--- src/rtl/id_stage.sv ---
// Instruction-decode stage of the 5-stage MIPS pipeline.
// Holds the 32x32 register file, main control decode, immediate extension,
// load-use / branch hazard detection and branch/jump resolution in ID.
// Only the register file is sequential; every other output is combinational
// from the current IF/ID contents and the downstream pipeline-register taps.
module id_stage #(
  parameter int WB_BYPASS = 1
) (
  input  logic        clk,
  input  logic        rst,
  input  logic [31:0] IF_Instr,
  input  logic [31:0] IF_PCPlus4,
  input  logic        EX_MemRead,
  input  logic        EX_RegWrite,
  input  logic [4:0]  EX_RegRt,
  input  logic [4:0]  EX_RegRd,
  input  logic        MEM_MemRead,
  input  logic        MEM_RegWrite,
  input  logic [4:0]  MEM_RegRd,
  input  logic [31:0] MEM_ALUResult,
  input  logic        WB_RegWrite,
  input  logic [4:0]  WB_WriteReg,
  input  logic [31:0] WB_WriteData,
  output logic        ID_MemRead,
  output logic        ID_MemWrite,
  output logic        ID_MemtoReg,
  output logic        ID_RegWrite,
  output logic        ID_ALUSrc,
  output logic [1:0]  ID_ALUOp,
  output logic [31:0] ID_ReadData1,
  output logic [31:0] ID_ReadData2,
  output logic [31:0] ID_InstrExt,
  output logic [4:0]  ID_RegRs,
  output logic [4:0]  ID_RegRt,
  output logic [4:0]  ID_RegRd,
  output logic        Stall,
  output logic        PCSrc,
  output logic [31:0] PCTarget,
  output logic        IF_Flush
);

  localparam logic [5:0] OP_RTYPE = 6'h00;
  localparam logic [5:0] OP_J     = 6'h02;
  localparam logic [5:0] OP_BEQ   = 6'h04;
  localparam logic [5:0] OP_BNE   = 6'h05;
  localparam logic [5:0] OP_ADDI  = 6'h08;
  localparam logic [5:0] OP_ANDI  = 6'h0C;
  localparam logic [5:0] OP_LW    = 6'h23;
  localparam logic [5:0] OP_SW    = 6'h2B;

  // Instruction fields
  logic [5:0]  w_op;
  logic [4:0]  w_rs;
  logic [4:0]  w_rt;
  logic [4:0]  w_rd;
  logic [15:0] w_imm;

  assign w_op  = IF_Instr[31:26];
  assign w_rs  = IF_Instr[25:21];
  assign w_rt  = IF_Instr[20:16];
  assign w_rd  = IF_Instr[15:11];
  assign w_imm = IF_Instr[15:0];

  // Raw decode results, before bubble/reset gating
  logic       w_dec_mem_read;
  logic       w_dec_mem_write;
  logic       w_dec_memto_reg;
  logic       w_dec_reg_write;
  logic       w_dec_alu_src;
  logic [1:0] w_dec_alu_op;
  logic [4:0] w_dest;
  logic       w_uses_rs;
  logic       w_uses_rt;
  logic       w_zero_ext;
  logic       w_is_beq;
  logic       w_is_bne;
  logic       w_is_j;

  // Main control decode: unknown opcodes fall through as a nop with all controls 0
  always_comb begin
    w_dec_mem_read  = 1'b0;
    w_dec_mem_write = 1'b0;
    w_dec_memto_reg = 1'b0;
    w_dec_reg_write = 1'b0;
    w_dec_alu_src   = 1'b0;
    w_dec_alu_op    = 2'b00;
    w_dest          = 5'd0;
    w_uses_rs       = 1'b0;
    w_uses_rt       = 1'b0;
    w_zero_ext      = 1'b0;
    w_is_beq        = 1'b0;
    w_is_bne        = 1'b0;
    w_is_j          = 1'b0;
    case (w_op)
      OP_RTYPE: begin
        w_dec_reg_write = 1'b1;
        w_dec_alu_op    = 2'b10;
        w_dest          = w_rd;
        w_uses_rs       = 1'b1;
        w_uses_rt       = 1'b1;
      end
      OP_LW: begin
        w_dec_mem_read  = 1'b1;
        w_dec_memto_reg = 1'b1;
        w_dec_reg_write = 1'b1;
        w_dec_alu_src   = 1'b1;
        w_dest          = w_rt;
        w_uses_rs       = 1'b1;
      end
      OP_SW: begin
        w_dec_mem_write = 1'b1;
        w_dec_alu_src   = 1'b1;
        w_uses_rs       = 1'b1;
        w_uses_rt       = 1'b1;
      end
      OP_ADDI: begin
        w_dec_reg_write = 1'b1;
        w_dec_alu_src   = 1'b1;
        w_dest          = w_rt;
        w_uses_rs       = 1'b1;
      end
      OP_ANDI: begin
        w_dec_reg_write = 1'b1;
        w_dec_alu_src   = 1'b1;
        w_dec_alu_op    = 2'b11;
        w_dest          = w_rt;
        w_uses_rs       = 1'b1;
        w_zero_ext      = 1'b1;
      end
      OP_BEQ: begin
        w_dec_alu_op = 2'b01;
        w_uses_rs    = 1'b1;
        w_uses_rt    = 1'b1;
        w_is_beq     = 1'b1;
      end
      OP_BNE: begin
        w_dec_alu_op = 2'b01;
        w_uses_rs    = 1'b1;
        w_uses_rt    = 1'b1;
        w_is_bne     = 1'b1;
      end
      OP_J: begin
        w_is_j = 1'b1;
      end
      default: ;
    endcase
  end

  // Immediate extension: andi is the only zero-extending opcode
  logic [31:0] w_sext_imm;
  assign w_sext_imm  = {{16{w_imm[15]}}, w_imm};
  assign ID_InstrExt = w_zero_ext ? {16'd0, w_imm} : w_sext_imm;

  // Register file storage
  logic [31:0] r_regs [0:31];

  // Register file write port; reset clears every entry and beats a WB write
  always_ff @(posedge clk) begin
    if (rst) begin
      for (int i = 0; i < 32; i++) begin
        r_regs[i] <= 32'd0;
      end
    end else if (WB_RegWrite && (WB_WriteReg != 5'd0)) begin
      r_regs[WB_WriteReg] <= WB_WriteData;
    end
  end

  // Read ports: $0 is hardwired, optional same-cycle bypass of the WB write
  logic        w_byp_rs;
  logic        w_byp_rt;
  logic [31:0] w_rf_rs;
  logic [31:0] w_rf_rt;

  assign w_byp_rs = (WB_BYPASS != 0) && WB_RegWrite && (WB_WriteReg == w_rs);
  assign w_byp_rt = (WB_BYPASS != 0) && WB_RegWrite && (WB_WriteReg == w_rt);
  assign w_rf_rs  = (w_rs == 5'd0) ? 32'd0 : (w_byp_rs ? WB_WriteData : r_regs[w_rs]);
  assign w_rf_rt  = (w_rt == 5'd0) ? 32'd0 : (w_byp_rt ? WB_WriteData : r_regs[w_rt]);

  assign ID_ReadData1 = w_rf_rs;
  assign ID_ReadData2 = w_rf_rt;
  assign ID_RegRs     = w_rs;
  assign ID_RegRt     = w_rt;

  // Hazard detection
  logic w_is_branch;
  logic w_load_use;
  logic w_ex_hits;
  logic w_mem_hits;
  logic w_branch_stall;
  logic w_hazard;

  assign w_is_branch = w_is_beq | w_is_bne;

  // A load in EX cannot feed anything this instruction actually reads
  assign w_load_use = EX_MemRead && (EX_RegRt != 5'd0) &&
                      ((w_uses_rs && (EX_RegRt == w_rs)) ||
                       (w_uses_rt && (EX_RegRt == w_rt)));

  // Branches compare in ID, so an ALU result still in EX or a load in MEM is too late
  assign w_ex_hits  = EX_RegWrite && (EX_RegRd != 5'd0) &&
                      ((EX_RegRd == w_rs) || (EX_RegRd == w_rt));
  assign w_mem_hits = MEM_MemRead && (MEM_RegRd != 5'd0) &&
                      ((MEM_RegRd == w_rs) || (MEM_RegRd == w_rt));
  assign w_branch_stall = w_is_branch && (w_ex_hits || w_mem_hits);

  assign w_hazard = w_load_use || w_branch_stall;
  assign Stall    = !rst && w_hazard;

  // Control outputs are bubbled on a stall and held low through reset
  logic w_kill;
  assign w_kill = rst || w_hazard;

  assign ID_MemRead  = w_dec_mem_read  && !w_kill;
  assign ID_MemWrite = w_dec_mem_write && !w_kill;
  assign ID_MemtoReg = w_dec_memto_reg && !w_kill;
  assign ID_RegWrite = w_dec_reg_write && !w_kill;
  assign ID_ALUSrc   = w_dec_alu_src   && !w_kill;
  assign ID_ALUOp    = w_kill ? 2'b00 : w_dec_alu_op;
  assign ID_RegRd    = Stall ? 5'd0 : w_dest;

  // Branch compare operands: an ALU result sitting in EX/MEM overrides the register file
  logic        w_fwd_rs;
  logic        w_fwd_rt;
  logic [31:0] w_cmp_a;
  logic [31:0] w_cmp_b;
  logic        w_equal;
  logic        w_taken;

  assign w_fwd_rs = MEM_RegWrite && !MEM_MemRead && (MEM_RegRd != 5'd0) && (MEM_RegRd == w_rs);
  assign w_fwd_rt = MEM_RegWrite && !MEM_MemRead && (MEM_RegRd != 5'd0) && (MEM_RegRd == w_rt);
  assign w_cmp_a  = w_fwd_rs ? MEM_ALUResult : w_rf_rs;
  assign w_cmp_b  = w_fwd_rt ? MEM_ALUResult : w_rf_rt;
  assign w_equal  = (w_cmp_a == w_cmp_b);
  assign w_taken  = (w_is_beq && w_equal) || (w_is_bne && !w_equal);

  // Target: jump concatenation for j, PC-relative branch formula otherwise
  logic [31:0] w_branch_target;
  logic [31:0] w_jump_target;

  assign w_branch_target = IF_PCPlus4 + {w_sext_imm[29:0], 2'b00};
  assign w_jump_target   = {IF_PCPlus4[31:28], IF_Instr[25:0], 2'b00};
  assign PCTarget        = w_is_j ? w_jump_target : w_branch_target;

  // Redirect and flush the single wrong-path slot in IF/ID
  assign PCSrc    = !rst && !w_hazard && (w_taken || w_is_j);
  assign IF_Flush = PCSrc;

endmodule

--- config.mk ---
export PLATFORM = ihp-sg13g2
export DESIGN_NAME = id_stage
export DESIGN_NICKNAME = d
export VERILOG_FILES = /design/src/rtl/id_stage.sv
export SDC_FILE = /design/constraint.sdc
export NUM_CORES = 2
export LEC_CHECK = 0
export BUFFER_PORTS_ARGS = -buffer_cell sg13g2_buf_1
export CORE_MARGIN = 20
export CORE_UTILIZATION = 40
export CTS_BUF_LIST = sg13g2_buf_8
export DETAILED_ROUTE_END_ITERATION = 12
export PLACE_DENSITY = 0.57
export SLEW_MARGIN = 30
export SYNTH_ARGS = -nofsm -noshare
export SYNTH_HDL_FRONTEND = slang
export SYNTH_SLANG_ARGS = --single-unit
--- constraint.sdc ---
create_clock -name clk -period 4.5 [get_ports clk]
set_input_delay 0.225 -clock clk [delete_from_list [all_inputs] [get_ports clk]]
set_output_delay 0.225 -clock clk [all_outputs]
set_load 0.005 [all_outputs]
-- Word-level counts from Yosys, hierarchy flattened
Memories as Yosys holds them, arrays and structs flattened.
Cells that the tools add are included.
- memories kept: 1
- input port bits: 155
- logic and storage cells: 101
- RAM bits: 1024
- output and inout port bits: 153
- register bits: 0
- reduce and logical (&&, ||, !) cells: 52
- equal/unequal tests: 16
- mux-type cells: 30
- add/sub/neg operators: 1
- bitwise gates (word level): 1
- memory list (name ; depth ; width ; read ports ; clocked after Yosys merged registers in ; write ports ; RTL line ; source):
    r_regs ; 32 ; 32 ; 2 ; 0 ; 32 ; 155 ; logic [31:0] r_regs [0:31];
- operators with widths (kind ; number):
    two-way mux 32 bit ; 9
    equality test 5 bit ; 8
    adder 32 bit ; 1
    equality test 32 bit ; 1
    OR reduction 32 bit ; 1
    logical AND 1 bit ; 25
    nonzero test 5 bit ; 4
    two-way mux 1 bit ; 16
    equality test 6 x 3 -> 1 bit (second input constant) ; 2
    equality test 6 x 4 -> 1 bit (second input constant) ; 2
    equality test 6 bit (second input constant) ; 2
    OR reduction 4 bit ; 3
    zero test 5 bit ; 2
    two-way mux 5 bit ; 2
    one-hot mux 5 bit (2 select lines) ; 1
    logical OR 1 bit ; 8
    OR reduction 7 bit ; 1
    equality test 6 x 2 -> 1 bit (second input constant) ; 1
    zero test 6 bit ; 1
    one-hot mux 2 bit (3 select lines) ; 1
    zero test 1 bit ; 5
    OR reduction 3 bit ; 1
    two-way mux 2 bit ; 1
    OR reduction 2 bit ; 1
    bitwise OR 1 bit ; 1

-- Depth between registers and ports, before layout
- depth after elaboration: 11
- mapped depth: 20
- gate-level depth less buffers: 13

-- Worst setup path after synthesis
OpenSTA, ideal clock, no wires.
- kind: input -> output
- start: input WB_WriteReg[0]
- end: output PCSrc
- required time: 4.275 ns
- stages on the path: 18
- arrival: 2.138 ns
- buffers on the path: 6
- path slack: 2.137 ns
- cell sequence: buf_2 xor2_1 or4_1 buf_4 o21ai_1 buf_4 buf_16 nor2_2 a221oi_1 buf_2 xor2_1 a221oi_1 a22oi_1 and4_1 nand4_1 or4_1 nand3_1 buf_1
- word-level cells in the longest chain between the ends: 11
- elaborated cells between the ends (all ways): 17
- those cells by class: 3 x eq/ne; 6 x mux; 8 x reduce/logical
- RTL lines (element ; RTL line ; source):
    from (decl) ; 22 ; input logic [4:0] WB_WriteReg,
    equality test 5 bit (on tied branches) ; 174, 175 ;
    logical AND 1 bit (on tied branches) ; 174, 175 ;
    two-way mux 32 bit (on tied branches) (2 in a row) ; 176, 177 ;
    two-way mux 32 bit (on tied branches) ; 231, 232 ;
    equality test 32 bit * ; 233 ; assign w_equal = (w_cmp_a == w_cmp_b);
    zero test 1 bit ; 234 ; assign w_taken = (w_is_beq && w_equal) || (w_is_bne && !w_equal);
    logical AND 1 bit ; 234 ;
    logical OR 1 bit * ; 234 ;
    logical OR 1 bit * ; 245 ; assign PCSrc = !rst && !w_hazard && (w_taken || w_is_j);
    logical AND 1 bit * ; 245 ;
    to (decl) ; 37 ; output logic PCSrc,
Mark *: on every way between the ends. The rest lies on a longest branch, timed or not.

-- Worst setup path in the final report
- start: input IF_Instr[17]
- end: output PCSrc
- word-level cells in the longest chain between the ends: 11
- elaborated cells between the ends (all ways): 30
- those cells by class: 5 x eq/ne; 3 x mux; 21 x reduce/logical; 1 x memory
- RTL lines (element ; RTL line ; source):
    from (decl) ; 11 ; input logic [31:0] IF_Instr,
    branches (longest 10 deep; another with memory read (32 x 32 bit)) ; - ;
    logical AND 1 bit * ; 245 ;
Mark *: on every way between the ends.

==> impl_metrics.json <==
{
  "outcome": "finished with violations",
  "violations": "fanout limit",
  "cp-startpoint": "IF_Instr[17]",
  "first_pass_grt_wire_length_um": 501000,
  "postSynthCellCount": 7061,
  "drt_iter0_markers": 4668,
  "port_buffers": 307,
  "die_height_um": 578,
  "routed_vias": 58300,
  "synth.ff_latch_count": 992,
  "first_global_vias": 55600,
  "p_leak_nw": 10300,
  "drc_errors": 0,
  "critPathTopFamily": "simple AND/OR/NAND/NOR gates",
  "setup_viol": 0,
  "achievable_freq_ghz": 0.228,
  "max_vdd_drop_mv": 6.33,
  "top_sig_layer": "Metal5",
  "detailroute.wirelength.metal4_um": 24800,
  "clkTransAtPathRegs_ns": 0.03,
  "clkSinkCount": 992,
  "critical-path-top-cell-by-count": "sg13g2_a221oi_1",
  "cp-start-kind": "primary input",
  "internal_power_mw": 15.7,
  "holdCritPathClass": "in -> reg",
  "timing.max_cap.violations": 0,
  "synth_cell_types": 40,
  "synth.top_cells.by_area": "sg13g2_dfrbpq_1 (42%), sg13g2_nand2_1 (14%), sg13g2_mux4_1 (13%), sg13g2_o21ai_1 (8.9%), sg13g2_buf_1 (3.7%)",
  "clock_latency_of_the_later_clocked_register_in_the_worst_skew_pair_ns": 0.50,
  "drv_fanout": 1,
  "htreeDepth": 5,
  "number_of_pins_exceeding_their_max_slew_limit_in_the_final_report": 0,
  "synth-seq-area-share_pct": 41.9,
  "ioPinCount": 308,
  "timing.critical_path.required_ns": 4.28,
  "firstDrtPassIters": 7,
  "multi_input_area_um2": 57800,
  "power_per_cell_area_nw_per_um2": 151,
  "reg2reg_depth": 3,
  "cts_hold_repair.buffers": 13,
  "seq_area_um2": 48600,
  "syn_avg_cell_area_um2": 16.4,
  "critical_path_peak_fanout": 7,
  "reg2reg_slack_ns": 3.93,
  "dpl_cell_area_um2": 124000,
  "detailedPlacementHpwl_um": 295000,
  "net_total_in_the_final_layout": 8900,
  "wl_per_cell_um": 41.9,
  "share_clk_of_total_power_pct": 28.0,
  "grt_remaining_overflow": 0,
  "drt.antenna.violating_nets": 0,
  "yosys.area.top_type_share_pct": 41.9,
  "cp_num_cells": 16,
  "final-hold-violation-count": 0,
  "metal2_routed_wirelength_after_detailed_routing_um": 165000,
  "critical_path.cell_chain": "buf_1, nor2b_1, buf_2, buf_2, a221oi_1, nor3_1, nor2_1, a221oi_1, or2_1, xnor2_1, a221oi_1, nor4_2, nand4_1, o21ai_1, nand3_1, buf_1",
  "wl_metal3_um": 174000,
  "netSwitchingPower_mw": 3.76,
  "synth_flop_cell": "sg13g2_dfrbpq_1",
  "tritoncts_clock_tree": "built",
  "synth_top_cells_by_count": "sg13g2_nand2_1 (2,188), sg13g2_o21ai_1 (1,135), sg13g2_dfrbpq_1 (992)",
  "cell_area_after_synthesis_um2": 116000,
  "place_ws_ns": 0.326,
  "maxSlewHeadroom_pct": 34.9,
  "final.period_utilization_pct": 97.5,
  "tapCellCount": 0,
  "capturing_element_type_of_the_critical_path": "output port",
  "clock-root-buffer": "sg13g2_buf_8",
  "netlist.top_cell.by_area": "sg13g2_dfrbpq_1",
  "combPwrFrac_pct": 10.3,
  "share_seq_of_total_power_pct": 61.7,
  "endpoint": "PCSrc",
  "finalCriticalPeriod_ns": 4.39,
  "syn_to_final_growth_pct": 11.4,
  "postCtsResizedCells": 0,
  "gp_congestion": 0.603,
  "setup_total_negative_slack_ns": 0,
  "die-area_um2": 334000,
  "total_power_mw": 19.5,
  "rsz0062_at_grt": "false",
  "timing_worst_setup_path_type": "in -> out",
  "final.setup_skew_ns": 0,
  "r2r_end": "r_regs[6][19]",
  "grt_antenna_before_repair": 5,
  "clock_path_buffers": 4,
  "die_w_um": 578,
  "tightestPinTransition_ns": 1.63,
  "slowest_delay_ns": 0.66,
  "timing.critical_path.arrival_ns": 4.16,
  "postLayoutSetupSlackWorst_ns": 0.113,
  "grt_max_degree": 17,
  "finish.instance_area_um2": 129000,
  "registers.top_by_ff_count": "r_regs",
  "flip_flop_count_of_the_largest_register_after_layout": 992,
  "post-synth-top-count-cell": "sg13g2_nand2_1",
  "n_fill_cell": 17300,
  "synth_warnings": 1,
  "numCtsBuffers": 174,
  "largest_registers": "r_regs (992)",
  "drt_wl_total_um": 366000,
  "crit_slowest_cell": "sg13g2_nor2b_1",
  "viasPerCell": 6.67,
  "placementRows": 141,
  "grt_usage_pct": 13.6,
  "initial_utilization_pct": 40.4,
  "fp.coreArea_um2": 287000,
  "timing.rr.start": "r_regs[6][19]",
  "power_switching_share_pct": 19.3,
  "share_of_layout_cells_above_drive_strength_1_pct": 4.07,
  "critPathBufInv": 4,
  "cts_post_setup_buffers_inserted": 0
}
## worst min-delay path by stage
stage                           startpoint        endpoint  slack (ns)  cells after the start
after floorplan              r_regs[3][21]   r_regs[3][21]        0.28                      2
after global placement      r_regs[20][26]  r_regs[20][26]        0.29                      2
after detailed placement     r_regs[13][9]   r_regs[13][9]        0.30                      2
after CTS                 WB_WriteData[18]   r_regs[5][18]       0.002                      3
after global routing      WB_WriteData[14]   r_regs[7][14]       0.004                      3
final                      WB_WriteData[4]   r_regs[27][4]         0.1                      3
## metal layers
metal | vias to the layer above | global-route usage [%]
Metal1 | 27900 | -
Metal2 | 27800 | 30.0
Metal3 | 2504 | 23.5
Metal4 | 119 | 1.16
Metal5 | - | 0.235
## placed cells by master (no fill, tap or decap), types with 111 or more instances in the layout
cell / n
sg13g2_buf_1: 1227
sg13g2_a221oi_1: 124
sg13g2_nand3_1: 111
sg13g2_nand2_1: 2188
sg13g2_dfrbpq_1: 992
sg13g2_o21ai_1: 1135
sg13g2_mux4_1: 404
sg13g2_buf_8: 187
sg13g2_tiehi: 992
sg13g2_nor2_1: 212
sg13g2_mux2_1: 178
## cells by family after synthesis
logic type / Yosys count / share of synthesized area, %
buffers and inverters: 934 / 8.12
AO/OA/AOI/OAI: 1459 / 12.3
other: 1 / 0.00626
flip-flops: 992 / 41.9
AND/OR/NAND/NOR: 2985 / 20.2
XOR/XNOR: 107 / 1.34
multiplexers: 583 / 16.1
## worst register-to-register path: stages, from the launching register on
cell and delay, ns:
sg13g2_dfrbpq_1 0.19, sg13g2_inv_1 0.05, sg13g2_nor3_1 0.11, sg13g2_a21o_1 0.10
## layout make-up
class | instances | area share, %
diodes | 1 | 0.00422
clock buffers | 178 | 3.25
clock inverters | 4 | 0.0183
inverters | 63 | 0.270
multi-input cells | 5134 | 44.8
flip-flops and latches | 992 | 37.7
tie cells | 992 | 5.58
repair buffers | 1388 | 8.37
## power groups by stage
stage	logic [mW]	clock network (mW)	registers, mW
after floorplan	1.36	0	12.1
after global placement	1.93	0	12.2
after detailed placement	1.94	0	12.2
after CTS	1.95	5.42	12.0
after global routing	2.12	5.76	12.0
final	2.01	5.46	12.0
## per-stage QoR
step | std cells | hold slack (ns) | util (%)
floorplan | 8052 | 0.280 | -
global placement | 8547 | 0.292 | 43.4
detailed placement | 8547 | 0.298 | 43.4
CTS | 8742 | 0.00160 | 45.0
global route | 8751 | 0.00426 | 45.0
finish | 8752 | 0.0969 | 45.0
Power figures use the tool's default switching activity.
